File: config.mk
export PLATFORM = ihp-sg13g2
export DESIGN_NAME = rsa_decrypt_core_flat
export DESIGN_NICKNAME = d
export VERILOG_FILES = /design/src/rtl/rsa_pkg.sv /design/src/rtl/rsa_decrypt_core_if.sv /design/src/rtl/rsa_modmul_seq.sv /design/src/rtl/rsa_decrypt_core.sv /design/src/flat_wrapper.sv
export SDC_FILE = /design/constraint.sdc
export NUM_CORES = 1
export LEC_CHECK = 0
export BUFFER_PORTS_ARGS = -buffer_cell sg13g2_buf_4
export CORE_MARGIN = 17
export CORE_UTILIZATION = 35
export CTS_BUF_LIST = sg13g2_buf_2 sg13g2_buf_4 sg13g2_buf_8
export DETAILED_ROUTE_END_ITERATION = 10
export GPL_TIMING_DRIVEN = 0
export REMOVE_ABC_BUFFERS = 1
export SYNTH_ARGS = -nofsm -noshare
export SYNTH_HDL_FRONTEND = slang
export SYNTH_SLANG_ARGS = --single-unit
export TNS_END_PERCENT = 100
File: constraint.sdc
create_clock -name clk -period 1.9 [get_ports clk]
set_input_delay 0.285 -clock clk [delete_from_list [all_inputs] [get_ports clk]]
set_output_delay 0.285 -clock clk [all_outputs]
set_load 0.005 [all_outputs]
File: src/rtl/rsa_pkg.sv
// Shared widths, FSM state encoding and latency helper for the RSA decrypt core.
package rsa_pkg;

  localparam int DW = 5;
  localparam int AW = 3;

  typedef enum logic [2:0] {
    S_IDLE,
    S_FETCH,
    S_INIT,
    S_EXP,
    S_WRITE,
    S_DONE
  } state_t;

  // Cycles from the ds-sampling cycle to the d_d pulse on a valid operation.
  function automatic int rsa_dec_latency(input int dw);
    return 4 + 2 * dw * (1 + 2 * dw);
  endfunction

endpackage

File: src/rtl/rsa_decrypt_core_if.sv
// Bus bundle of the decrypt core: ciphertext write, decrypt request, plaintext read, status.
interface rsa_decrypt_core_if #(
  parameter int DW = rsa_pkg::DW,
  parameter int AW = rsa_pkg::AW
);
  logic          ct_wren;
  logic [AW-1:0] ct_wraddr;
  logic [DW-1:0] ct_data;
  logic          ds;
  logic [AW-1:0] rdaddr1;
  logic [DW-1:0] mod_n;
  logic [DW-1:0] exp_d;
  logic          pt_rden;
  logic [AW-1:0] pt_rdaddr;
  logic [DW-1:0] pt_dataout;
  logic [DW-1:0] pt_org;
  logic          d_d;
  logic          busy;
  logic          err;

  modport master (
    output ct_wren, ct_wraddr, ct_data, ds, rdaddr1, mod_n, exp_d, pt_rden, pt_rdaddr,
    input  pt_dataout, pt_org, d_d, busy, err
  );

  modport slave (
    input  ct_wren, ct_wraddr, ct_data, ds, rdaddr1, mod_n, exp_d, pt_rden, pt_rdaddr,
    output pt_dataout, pt_org, d_d, busy, err
  );
endinterface

File: src/rtl/rsa_modmul_seq.sv
// Sequential modular multiplier: one cycle to form a*b, then 2*DW restoring
// reduction steps. The result is presented combinationally alongside done_o
// so the caller can start the next operation on the very next cycle.
module rsa_modmul_seq #(
  parameter int DW = rsa_pkg::DW
) (
  input  logic          clk,
  input  logic          rst,
  input  logic          start_i,
  input  logic [DW-1:0] a_i,
  input  logic [DW-1:0] b_i,
  input  logic [DW-1:0] n_i,
  output logic          busy_o,
  output logic          done_o,
  output logic [DW-1:0] result_o
);
  localparam int CW = $clog2(2 * DW + 1);

  logic [2*DW-1:0] p_q, p_d;
  logic [DW-1:0]   r_q, r_d;
  logic [CW-1:0]   cnt_q, cnt_d;
  logic            busy_q, busy_d;
  logic [DW:0]     r_shift;
  logic [DW-1:0]   r_next;

  // One restoring step: bring in the next product bit, subtract n if it fits.
  always_comb begin
    r_shift = {r_q, p_q[2*DW-1]};
    r_next  = (r_shift >= {1'b0, n_i}) ? DW'(r_shift - {1'b0, n_i}) : r_shift[DW-1:0];
  end

  // Product load on start, then one reduction step per cycle.
  always_comb begin
    p_d    = p_q;
    r_d    = r_q;
    cnt_d  = cnt_q;
    busy_d = busy_q;
    if (busy_q) begin
      p_d   = p_q << 1;
      r_d   = r_next;
      cnt_d = cnt_q - CW'(1);
      if (cnt_q == CW'(1)) busy_d = 1'b0;
    end else if (start_i) begin
      p_d    = {{DW{1'b0}}, a_i} * {{DW{1'b0}}, b_i};
      r_d    = '0;
      cnt_d  = CW'(2 * DW);
      busy_d = 1'b1;
    end
  end

  // Multiplier state registers.
  always_ff @(posedge clk) begin
    if (rst) begin
      p_q    <= '0;
      r_q    <= '0;
      cnt_q  <= '0;
      busy_q <= 1'b0;
    end else begin
      p_q    <= p_d;
      r_q    <= r_d;
      cnt_q  <= cnt_d;
      busy_q <= busy_d;
    end
  end

  assign busy_o   = busy_q;
  assign done_o   = busy_q && (cnt_q == CW'(1));
  assign result_o = r_next;

endmodule

File: src/rtl/rsa_decrypt_core.sv
// RSA decryption core: ciphertext RAM, constant-time square-and-multiply
// exponentiation over a sequential modmul, plaintext RAM and status outputs.
//
//   state   | meaning
//   --------+----------------------------------------------------------
//   S_IDLE  | waiting for ds; latches address, n and d on accept
//   S_FETCH | read ciphertext word into c
//   S_INIT  | range check (n<2 or c>=n -> err); seed res=1, base=c
//   S_EXP   | DW bits LSB first, each: res*base (kept if bit set), base^2
//   S_WRITE | store res to plaintext RAM and pt_org
//   S_DONE  | one-cycle d_d pulse
module rsa_decrypt_core #(
  parameter int DW = rsa_pkg::DW,
  parameter int AW = rsa_pkg::AW
) (
  input logic clk,
  input logic rst,
  rsa_decrypt_core_if.slave bus
);
  import rsa_pkg::*;

  localparam int BW = (DW > 1) ? $clog2(DW) : 1;

  state_t        state_q, state_d;
  logic [AW-1:0] addr_q, addr_d;
  logic [DW-1:0] n_q, n_d, e_q, e_d, c_q, c_d;
  logic [DW-1:0] res_q, res_d, base_q, base_d, pt_org_q, pt_org_d;
  logic [BW-1:0] bit_q, bit_d;
  logic          phase_q, phase_d;
  logic          err_q, err_d;
  logic [DW-1:0] pt_dataout_q;
  logic          pt_we;

  logic [DW-1:0] ct_mem [2**AW];
  logic [DW-1:0] pt_mem [2**AW];

  logic          mm_start, mm_busy, mm_done;
  logic [DW-1:0] mm_a, mm_result;

  // phase 0 multiplies res*base, phase 1 squares base.
  assign mm_a = phase_q ? base_q : res_q;

  rsa_modmul_seq #(.DW(DW)) u_modmul (
    .clk      (clk),
    .rst      (rst),
    .start_i  (mm_start),
    .a_i      (mm_a),
    .b_i      (base_q),
    .n_i      (n_q),
    .busy_o   (mm_busy),
    .done_o   (mm_done),
    .result_o (mm_result)
  );

  // Next-state and datapath updates for the decrypt sequence.
  always_comb begin
    state_d  = state_q;
    addr_d   = addr_q;
    n_d      = n_q;
    e_d      = e_q;
    c_d      = c_q;
    res_d    = res_q;
    base_d   = base_q;
    bit_d    = bit_q;
    phase_d  = phase_q;
    err_d    = err_q;
    pt_org_d = pt_org_q;
    mm_start = 1'b0;
    pt_we    = 1'b0;
    unique case (state_q)
      S_IDLE: begin
        if (bus.ds) begin
          addr_d  = bus.rdaddr1;
          n_d     = bus.mod_n;
          e_d     = bus.exp_d;
          err_d   = 1'b0;
          state_d = S_FETCH;
        end
      end
      S_FETCH: begin
        c_d     = ct_mem[addr_q];
        state_d = S_INIT;
      end
      S_INIT: begin
        if ((n_q < DW'(2)) || (c_q >= n_q)) begin
          err_d   = 1'b1;
          state_d = S_DONE;
        end else begin
          res_d   = DW'(1);
          base_d  = c_q;
          bit_d   = '0;
          phase_d = 1'b0;
          state_d = S_EXP;
        end
      end
      S_EXP: begin
        mm_start = !mm_busy;
        if (mm_done) begin
          if (!phase_q) begin
            if (e_q[bit_q]) res_d = mm_result;
            phase_d = 1'b1;
          end else begin
            base_d  = mm_result;
            phase_d = 1'b0;
            if (bit_q == BW'(DW - 1)) state_d = S_WRITE;
            else bit_d = bit_q + BW'(1);
          end
        end
      end
      S_WRITE: begin
        pt_we    = !rst;
        pt_org_d = res_q;
        state_d  = S_DONE;
      end
      S_DONE:  state_d = S_IDLE;
      default: state_d = S_IDLE;
    endcase
  end

  // FSM and datapath registers; reset aborts any operation in flight.
  always_ff @(posedge clk) begin
    if (rst) begin
      state_q  <= S_IDLE;
      addr_q   <= '0;
      n_q      <= '0;
      e_q      <= '0;
      c_q      <= '0;
      res_q    <= '0;
      base_q   <= '0;
      bit_q    <= '0;
      phase_q  <= 1'b0;
      err_q    <= 1'b0;
      pt_org_q <= '0;
    end else begin
      state_q  <= state_d;
      addr_q   <= addr_d;
      n_q      <= n_d;
      e_q      <= e_d;
      c_q      <= c_d;
      res_q    <= res_d;
      base_q   <= base_d;
      bit_q    <= bit_d;
      phase_q  <= phase_d;
      err_q    <= err_d;
      pt_org_q <= pt_org_d;
    end
  end

  // Ciphertext RAM write port, open in every state.
  always_ff @(posedge clk) begin
    if (bus.ct_wren) ct_mem[bus.ct_wraddr] <= bus.ct_data;
  end

  // Plaintext RAM write port, driven only from WRITE.
  always_ff @(posedge clk) begin
    if (pt_we) pt_mem[addr_q] <= res_q;
  end

  // Registered plaintext RAM read, independent of the FSM.
  always_ff @(posedge clk) begin
    if (rst) pt_dataout_q <= '0;
    else if (bus.pt_rden) pt_dataout_q <= pt_mem[bus.pt_rdaddr];
  end

  assign bus.pt_dataout = pt_dataout_q;
  assign bus.pt_org     = pt_org_q;
  assign bus.d_d        = (state_q == S_DONE);
  assign bus.busy       = (state_q == S_FETCH) || (state_q == S_INIT) ||
                          (state_q == S_EXP) || (state_q == S_WRITE);
  assign bus.err        = err_q;

endmodule

File: src/flat_wrapper.sv
// flat-port wrapper written by rule: the top's interface ports become plain ports
module rsa_decrypt_core_flat import rsa_pkg::*;
#(
  parameter int DW = rsa_pkg::DW,
  parameter int AW = rsa_pkg::AW
)
  (clk, rst, bus_ct_wren, bus_ct_wraddr, bus_ct_data, bus_ds, bus_rdaddr1, bus_mod_n, bus_exp_d, bus_pt_rden, bus_pt_rdaddr, bus_pt_dataout, bus_pt_org, bus_d_d, bus_busy, bus_err);
  rsa_decrypt_core_if #(.DW(DW), .AW(AW)) bus_i ();
  input logic clk;
  input logic rst;
  input wire logic [$bits(bus_i.ct_wren)-1:0] bus_ct_wren;
  input wire logic [$bits(bus_i.ct_wraddr)-1:0] bus_ct_wraddr;
  input wire logic [$bits(bus_i.ct_data)-1:0] bus_ct_data;
  input wire logic [$bits(bus_i.ds)-1:0] bus_ds;
  input wire logic [$bits(bus_i.rdaddr1)-1:0] bus_rdaddr1;
  input wire logic [$bits(bus_i.mod_n)-1:0] bus_mod_n;
  input wire logic [$bits(bus_i.exp_d)-1:0] bus_exp_d;
  input wire logic [$bits(bus_i.pt_rden)-1:0] bus_pt_rden;
  input wire logic [$bits(bus_i.pt_rdaddr)-1:0] bus_pt_rdaddr;
  output wire logic [$bits(bus_i.pt_dataout)-1:0] bus_pt_dataout;
  output wire logic [$bits(bus_i.pt_org)-1:0] bus_pt_org;
  output wire logic [$bits(bus_i.d_d)-1:0] bus_d_d;
  output wire logic [$bits(bus_i.busy)-1:0] bus_busy;
  output wire logic [$bits(bus_i.err)-1:0] bus_err;
  assign bus_i.ct_wren = bus_ct_wren;
  assign bus_i.ct_wraddr = bus_ct_wraddr;
  assign bus_i.ct_data = bus_ct_data;
  assign bus_i.ds = bus_ds;
  assign bus_i.rdaddr1 = bus_rdaddr1;
  assign bus_i.mod_n = bus_mod_n;
  assign bus_i.exp_d = bus_exp_d;
  assign bus_i.pt_rden = bus_pt_rden;
  assign bus_i.pt_rdaddr = bus_pt_rdaddr;
  assign bus_pt_dataout = bus_i.pt_dataout;
  assign bus_pt_org = bus_i.pt_org;
  assign bus_d_d = bus_i.d_d;
  assign bus_busy = bus_i.busy;
  assign bus_err = bus_i.err;
  rsa_decrypt_core #(.DW(DW), .AW(AW)) u_core (.clk(clk), .rst(rst), .bus(bus_i));
endmodule
==> results of run 1 <==
## where the power goes
part | internal [uW] | switching, uW
Combinational | 420 | 456
Clock | 1910 | 1000
Sequential | 4530 | 115
## cell families (layout without fill, tap and decap cells)
kind of cell	Yosys count	in the layout	synth area share, %
AOI/OAI and AO/OA	167	167	10.8
xor gates and xnor gates	32	32	3.04
buffers and inverters	104	241	6.36
DFF	146	146	46.8
muxes	108	108	14.7
other	1	146	0.0475
and+or+nand+nor	328	328	18.3
## metal layers
layer   track usage [%]  vias up  wire [um]
Metal5                0        -          0
Metal4                0        0        407
Metal3             10.6       69      12700
Metal2             15.4     3012      15000
Metal1                -     3604          -
## area by class of cell
type / instances / area [um^2] / share of cell area, %
Timing Repair Buffer: 153 / 1600 / 8.67
Inverter: 25 / 136 / 0.737
Sequential cell: 146 / 7170 / 38.8
Clock buffer: 49 / 1160 / 6.26
Tie cell: 146 / 1060 / 5.74
Clock inverter: 14 / 76.2 / 0.413
Multi-Input combinational cell: 635 / 7260 / 39.3
## flip-flops by register name, indices dropped and copies added (netlist names), 3 cells and up
register and flops:
u_core.base_q 5, u_core.u_modmul.p_q 10, u_core.e_q 5, u_core.res_q 5, u_core.ct_mem 40, u_core.bit_q 3
u_core.pt_mem 40, u_core.addr_q 3, u_core.bus.pt_dataout 5, u_core.u_modmul.r_q 5, u_core.bus.pt_org 5, u_core.state_q 3
u_core.c_q 5, u_core.n_q 5, u_core.u_modmul.cnt_q 4
## worst max-delay path, cell delays in order, from the launching register on
cell and delay (ns):
dfrbpq_2 0.20, buf_8 0.08, buf_16 0.07, buf_16 0.06
mux2_2 0.20, a221oi_1 0.20, o21ai_1 0.11, buf_2 0.11
buf_1 0.07, a21o_1 0.12, a21oi_2 0.08, o21ai_1 0.11
buf_2 0.10, nand4_1 0.04, nand4_1 0.15, a21oi_2 0.09
xnor2_1 0.09, o21ai_1 0.10
## cell usage after synthesis, types with 2 or more instances
library cell and number:
or2_1 6, a21o_1 8, mux2_1 91, and3_1 3, mux2_2 3, buf_16 2
nand2b_1 26, a22oi_1 21, a21oi_2 5, nand2_2 4, buf_8 8, buf_1 59
nand3_1 25, nor2_1 69, nand2_1 94, and2_1 18, nor3_1 30, or3_2 2
o21ai_1 53, nand4_1 6, dfrbpq_1 146, xor2_1 12, buf_2 3, nor4_1 4
inv_1 25, buf_4 7, nand3b_1 10, a221oi_1 9, xnor2_1 20, or4_1 2
a21oi_1 71, nor2b_1 26, mux4_1 14
## worst max path at each step
stage / from / to / slack [ns] / cells past startpoint
2_1_floorplan: u_core.phase_q / u_core.u_modmul.p_q[8] / -0.19 / 11
3_3_place_gp: u_core.phase_q / u_core.u_modmul.p_q[8] / -0.66 / 11
3_5_place_dp: u_core.phase_q / u_core.u_modmul.p_q[8] / -0.84 / 15
4_1_cts: u_core.phase_q / u_core.u_modmul.p_q[8] / -0.22 / 15
5_1_grt: u_core.phase_q / u_core.u_modmul.p_q[8] / -0.38 / 16
6_report: u_core.phase_q / u_core.u_modmul.p_q[8] / -0.22 / 17
## stage by stage
| step | hold slack, ns | util [%] |
|---|---|---|
| 2_1_floorplan | 0.271 | - |
| 6_report | 0.153 | 43.4 |
| 5_1_grt | 0.120 | 43.4 |
| 3_3_place_gp | 0.288 | 37.9 |
| 4_1_cts | 0.138 | 42.9 |
| 3_5_place_dp | 0.292 | 39.1 |
## timing repair
action / CTS / global route
hold buffers: 0 / 0
pin swaps: 32 / 26
setup endpoints to repair: 14 / 32
setup buffers: 29 / 18
resized for setup: 39 / 16
==> flow_summary.json, run 1 <==
{
  "outcome": "complete, but fails checks",
  "violations": "fanout limit, setup timing",
  "fillCellCount": 2592,
  "startpoint_type": "flop",
  "core_um2": 42500,
  "vias": 6685,
  "regToRegSetupSlack_ns": -0.22,
  "crit_fanout": 5,
  "overflow": 0,
  "area_growth_syn_to_layout_pct": 20.6,
  "fp-row-count": 54,
  "drive_gt1_share_pct": 12.5,
  "clk_pin_slew_ns": 0.03,
  "fin_tns_setup_ns": -1.07,
  "grt_pass1_vias": 6939,
  "synth_cell_types": 37,
  "synth_largest_area_cell": "dfrbpq_1",
  "ys_warn_count": 1,
  "min-delay-start": "bus_exp_d[4]",
  "clk_path_buf_depth": 3,
  "gp_congestion": 0.476,
  "fin_total_pwr_uw": 8430,
  "clock_sinks": 146,
  "leakagePower_uw": 1.60,
  "r2r-end": "u_core.u_modmul.p_q[8]",
  "postSynthCellCount": 886,
  "synth-seq-cells": 146,
  "pre_cts_slack_ns": -0.835,
  "synth.area.top_cells": "dfrbpq_1 47%, mux2_1 11%, nand2_1 4.5%",
  "grt_usage_pct": 6.37,
  "maxSlewViolCount": 0,
  "fmax_mhz": 471,
  "skew_ns": 0.00967,
  "grt_pass1_wl_mm": 44.6,
  "power_density_nw_per_um2": 457,
  "die_h_um": 243,
  "grt_start_max_net_pins": 17,
  "setup-violations-final": 6,
  "htreeDepth": 5,
  "die_w_um": 243,
  "numCtsBuffers": 49,
  "hold_end": "u_core.e_q[4]",
  "worstMarginPinSlew_ns": 0.428,
  "final_nets": 1185,
  "reg2regPathDepth": 17,
  "crit_arrival_ns": 2.29,
  "syn_avg_cell_area_um2": 17.3,
  "port_buffers": 41,
  "dieArea_um2": 59100,
  "crit_path_end_kind": "flop",
  "drc_errors": 0,
  "syn-cell-area_um2": 15300,
  "instances_no_fill": 1168,
  "period_needed_ns": 2.12,
  "drt-pass1-iter-count": 5,
  "final_common_cell": "tiehi",
  "fin_crit_sh_pct": 112,
  "clock-root-buffer": "buf_8",
  "required_ns": 2.07,
  "initial_core_util_pct": 36.0,
  "rsz0062_at_grt": "yes",
  "ys.flop_type": "dfrbpq_1",
  "wire_per_inst_um": 24.0,
  "dpl_cell_area_um2": 16600,
  "wl_mm": 28.1,
  "insertion_delay_ns": 0.30,
  "final_cell_mix": "146 x tiehi, 139 x dfrbpq_1, 93 x nand2_1, 93 x buf_1, 90 x mux2_1",
  "antenna_found_initial": 0,
  "io-pin-count": 42,
  "placedCellCount": 1063,
  "cts_tree": "done",
  "viasPerCell": 5.72,
  "synth_top_area_share_pct": 46.8,
  "fanout_violations": 1,
  "yosysSeqAreaShare_pct": 46.8,
  "ir_drop_mv": 15.4,
  "crit_type": "flop to flop",
  "diodes": 0,
  "timing.rr.start": "u_core.phase_q",
  "max_slew_margin_pct": 82.9,
  "min_path_type": "input port to flop",
  "final_cell_area_um2": 18500,
  "finalHoldViolCount": 0,
  "setup_slack_ns": -0.223,
  "n_tap_cell": 0,
  "ant_nets": 0,
  "hold_depth": 3,
  "cap_violations": 0,
  "drt_iter0_markers": 309,
  "place_hpwl_mm": 21.0
}
(Power assumes the default switching activity.)
==> inputs of run 2 (changes only) <==
Settings changed: GPL_TIMING_DRIVEN 0 to 1.
==> flow_summary.json, run 2 (same netlist as run 1, synthesis figures left out) <==
{
  "period_needed_ns": 1.92,
  "reg.largest.list": "u_core.ct_mem: 40 flops, u_core.pt_mem: 40 flops, u_core.u_modmul.p_q: 10 flops",
  "die_h_um": 243,
  "drt-pass1-iter-count": 4,
  "leakagePower_uw": 1.59,
  "grt_pass1_vias": 6948,
  "cap_violations": 0,
  "fin_total_pwr_uw": 8410,
  "skew_ns": 0.0125,
  "fin_crit_sh_pct": 101,
  "grt_usage_pct": 6.21,
  "fanout_violations": 1,
  "fmax_mhz": 522,
  "max_slew_margin_pct": 83.7,
  "overflow": 0,
  "min_path_type": "input port to flop",
  "antenna_found_initial": 0,
  "port_buffers": 41,
  "clock-root-buffer": "buf_8",
  "power_density_nw_per_um2": 454,
  "timing.rr.start": "u_core.phase_q",
  "gr-usage-metal3_pct": 10.3,
  "io-pin-count": 42,
  "setup-violations-final": 5,
  "grt_start_max_net_pins": 17,
  "wire_per_inst_um": 22.8,
  "place_hpwl_mm": 20.9,
  "finalHoldViolCount": 0,
  "diodes": 0,
  "clk_pin_slew_ns": 0.03,
  "cts_tree": "done",
  "core_um2": 42500,
  "ir_drop_mv": 11.2,
  "vias": 6660,
  "setup_slack_ns": -0.0174,
  "final_nets": 1210,
  "use_metal2_pct": 15.0,
  "hold_depth": 3,
  "wl_mm": 27.3,
  "viasPerCell": 5.58,
  "clk_path_buf_depth": 3,
  "drive_gt1_share_pct": 12.3,
  "min-delay-start": "bus_exp_d[3]",
  "outcome": "complete, but fails checks",
  "violations": "fanout limit, setup timing",
  "fp-row-count": 54,
  "crit_type": "flop to flop",
  "pre_cts_slack_ns": -0.0847,
  "initial_core_util_pct": 36.0,
  "numCtsBuffers": 49,
  "ctsHoldBuffers": 0,
  "gp_congestion": 0.477,
  "hold_end": "u_core.e_q[3]",
  "ant_nets": 0,
  "rsz0062_at_grt": "yes",
  "required_ns": 2.07,
  "crit_arrival_ns": 2.09,
  "drc_errors": 0,
  "final_cell_mix": "146 x tiehi, 140 x dfrbpq_1, 123 x buf_1, 92 x nand2_1, 90 x mux2_1",
  "reg2regPathDepth": 13,
  "insertion_delay_ns": 0.31,
  "htreeDepth": 5,
  "regToRegSetupSlack_ns": -0.02,
  "n_tap_cell": 0,
  "dieArea_um2": 59100,
  "final_common_cell": "tiehi",
  "clock_sinks": 146,
  "grt-busiest-layer": "Metal2",
  "die_w_um": 243,
  "hold_slack_ns": 0.147,
  "crit_path_end_kind": "flop",
  "crit_fanout": 6,
  "grt_pass1_wl_mm": 43.6,
  "startpoint_type": "flop",
  "worstMarginPinSlew_ns": 0.409,
  "area_growth_syn_to_layout_pct": 21.3,
  "maxSlewViolCount": 0,
  "drt_iter0_markers": 281,
  "r2r-end": "u_core.u_modmul.p_q[8]",
  "metal4_usage_pct": 0.00737
}
run 2: cell count changes in the layout (fill, tap and decap cells not counted), moves of 3 or more:
cell and change:
nand2b_2 +3, nor3_2 -3, buf_1 +30, nand2b_1 -3, buf_4 -5, nor3_1 +3
run 2: layout make-up:
class                      count  area, um^2
fill                        2592       24000
inverter                      25         136
clock inverter                14        76.2
timing repair buffer         178        1670
tie                          146        1060
clock buffer                  49        1160
sequential                   146        7160
multi-input combinational    635        7280
run 2: power breakdown:
group | total (uW) | internal, uW | switching (uW)
clock | 2910 | 1910 | 1000
combinational | 841 | 413 | 428
sequential | 4660 | 4530 | 130
total | 8410 | 6850 | 1560
run 2: worst max-delay path by stage:
stage / slack (ns) / end / start / depth (start not counted)
global route: -0.21 / u_core.u_modmul.p_q[6] / u_core.phase_q / 14
CTS: -0.002 / u_core.u_modmul.p_q[7] / u_core.phase_q / 11
finish: -0.02 / u_core.u_modmul.p_q[8] / u_core.phase_q / 13
global placement: -0.004 / u_core.u_modmul.p_q[8] / u_core.phase_q / 13
floorplan: -0.19 / u_core.u_modmul.p_q[8] / u_core.phase_q / 11
detailed placement: -0.08 / u_core.u_modmul.p_q[6] / u_core.phase_q / 12
run 2: timing repair:
| action | CTS | global route |
|---|---|---|
| resized for setup | 10 | 25 |
| endpoints found under the setup margin | 6 | 23 |
| setup buffers | 8 | 12 |
| pin swaps | 16 | 35 |
run 2: per-layer routing:
metal	share of wire, %	wire length [um]
Metal4	1.4	372
Metal5	0.022	6
Metal3	45	12300
Metal2	53	14500
run 2: metrics by stage:
step	util (%)	area (um^2)	std cells	TNS, ns
finish	43.6	18500	1193	-0.0583
floorplan	-	15500	952	-0.704
global route	43.6	18500	1193	-1.02
detailed placement	40.0	17000	1111	-0.311
global placement	40.0	17000	1111	-0.00537
CTS	43.1	18300	1182	-0.00201
run 2: worst max-delay path, stage by stage (launching register included):
cell	delay (ns)
dfrbpq_2	0.23
buf_8	0.10
nand2b_2	0.12
a221oi_1	0.21
o21ai_1	0.19
xnor2_1	0.15
xnor2_1	0.13
o21ai_1	0.10
a22oi_1	0.13
buf_1	0.09
o21ai_1	0.11
a21oi_2	0.08
xnor2_1	0.10
o21ai_1	0.07
==> inputs of run 3 (changes only) <==
Settings changed: REMOVE_ABC_BUFFERS 1 to not set.
==> flow_summary.json, run 3 (same netlist as run 1, synthesis figures left out) <==
{
  "port_buffers": 41,
  "drc_errors": 0,
  "viasPerCell": 5.65,
  "final_util_pct": 43.7,
  "power_density_nw_per_um2": 453,
  "leakagePower_uw": 1.59,
  "final_common_cell": "tiehi",
  "htreeDepth": 5,
  "clock_sinks": 146,
  "clk_pin_slew_ns": 0.03,
  "crit_path_end_kind": "flop",
  "cap_violations": 0,
  "diodes": 0,
  "min_path_type": "input port to flop",
  "fillCellCount": 2576,
  "n_tap_cell": 0,
  "fanout_violations": 1,
  "final_nets": 1217,
  "numCtsBuffers": 49,
  "period_needed_ns": 2.00,
  "gp_congestion": 0.482,
  "grt_pass1_wl_mm": 44.7,
  "drive_gt1_share_pct": 11.5,
  "place_hpwl_mm": 20.9,
  "crit_type": "flop to flop",
  "core_um2": 42500,
  "overflow": 0,
  "fin_crit_sh_pct": 105,
  "violations": "fanout limit, setup timing",
  "dieArea_um2": 59100,
  "grt_usage_pct": 6.33,
  "fp-row-count": 54,
  "drt-pass1-iter-count": 4,
  "setup_slack_ns": -0.103,
  "vias": 6782,
  "worstMarginPinSlew_ns": 0.473,
  "clk_path_buf_depth": 3,
  "ctsHoldBuffers": 0,
  "cts_tree": "done",
  "die_h_um": 243,
  "clock-root-buffer": "buf_8",
  "wl_mm": 27.5,
  "hold_slack_ns": 0.125,
  "io-pin-count": 42,
  "grt_start_max_net_pins": 17,
  "max_slew_margin_pct": 81.1,
  "area_growth_syn_to_layout_pct": 21.5,
  "fin_tns_setup_ns": -0.366,
  "reg.largest.list": "u_core.ct_mem: 40 flops, u_core.pt_mem: 40 flops, u_core.u_modmul.p_q: 10 flops",
  "grt_pass1_vias": 7273,
  "die_w_um": 243,
  "required_ns": 2.06,
  "rsz0062_at_grt": "yes",
  "drt_iter0_markers": 210,
  "finalHoldViolCount": 0,
  "initial_core_util_pct": 36.0,
  "startpoint_type": "flop",
  "ant_nets": 0,
  "outcome": "complete, but fails checks",
  "crit_fanout": 7,
  "final_cell_mix": "146 x tiehi, 142 x dfrbpq_1, 128 x buf_1, 93 x nand2_1, 91 x mux2_1",
  "ir_drop_mv": 8.87,
  "fmax_mhz": 499,
  "maxSlewViolCount": 0,
  "skew_ns": 0.0143,
  "setup-violations-final": 6,
  "antenna_found_initial": 0,
  "wire_per_inst_um": 23.0,
  "insertion_delay_ns": 0.31,
  "crit_arrival_ns": 2.17
}
## run 3: changes by cell type in the layout (fill, tap and decap cells not counted), moves of 2 or more
cell      change
dfrbpq_1      +2
nor2b_2       -2
buf_1         +5
nor2b_1       +2
dfrbpq_2      -2
nand2b_2      -2
nand2b_1      +2
buf_4         +2
## run 3: final timing paths
path / startpoint / end / slack [ns] / cells after the start
max: u_core.phase_q / u_core.u_modmul.p_q[8] / -0.10 / 13
min: rst / u_core.bus.pt_org[4] / 0.12 / 2
max reg2reg: u_core.phase_q / u_core.u_modmul.p_q[8] / -0.10 / 13
min reg2reg: u_core.e_q[2] / u_core.e_q[2] / 0.30 / 2
## run 3: final cells by class
| type | count | area [um^2] | area share [%] |
|---|---|---|---|
| tie | 146 | 1060 | 5.70 |
| multi-input combinational | 635 | 7240 | 39.0 |
| sequential | 146 | 7160 | 38.5 |
| timing repair buffer | 185 | 1750 | 9.43 |
| clock inverter | 14 | 76.2 | 0.410 |
| inverter | 25 | 136 | 0.732 |
| clock buffer | 49 | 1160 | 6.22 |
## run 3: metal layers
metal | routed length [um] | GRT usage [%] | vias up
Metal1 | - | - | 3664
Metal2 | 14100 | 14.5 | 3007
Metal5 | 0 | 0 | -
Metal4 | 423 | 0 | 0
Metal3 | 13000 | 11.1 | 111
## run 3: where the power goes
group          internal, uW  switching, uW
logic                   410            424
registers              4530            126
clock network          1910           1020
## run 3: what timing repair did
| item | CTS | global route |
|---|---|---|
| resized for setup | 10 | 18 |
| setup endpoints to repair | 6 | 21 |
| setup buffers | 10 | 9 |
| gates cloned | 0 | 0 |
| pin swaps | 19 | 21 |
## run 3: stage by stage
step / instance area [um^2] / setup WS, ns / power (uW) / instances
global route: 18600 / -0.234 / 8720 / 1200
detailed placement: 17100 / -0.155 / 5500 / 1122
global placement: 17100 / -0.0702 / 5480 / 1122
CTS: 18400 / -0.0556 / 8440 / 1195
finish: 18600 / -0.103 / 8420 / 1200
floorplan: 16300 / 0.0861 / 5280 / 1031
## run 3: critical path: stages (launching register included)
cell and delay (ns):
dfrbpq_2 0.25, buf_2 0.12, nand2_1 0.11, a221oi_1 0.25
xnor2_1 0.15, xnor2_1 0.16, xnor2_1 0.14, o21ai_1 0.11
buf_1 0.10, nand3_1 0.05, nand4_1 0.14, a21oi_2 0.11
xnor2_1 0.08, o21ai_1 0.10
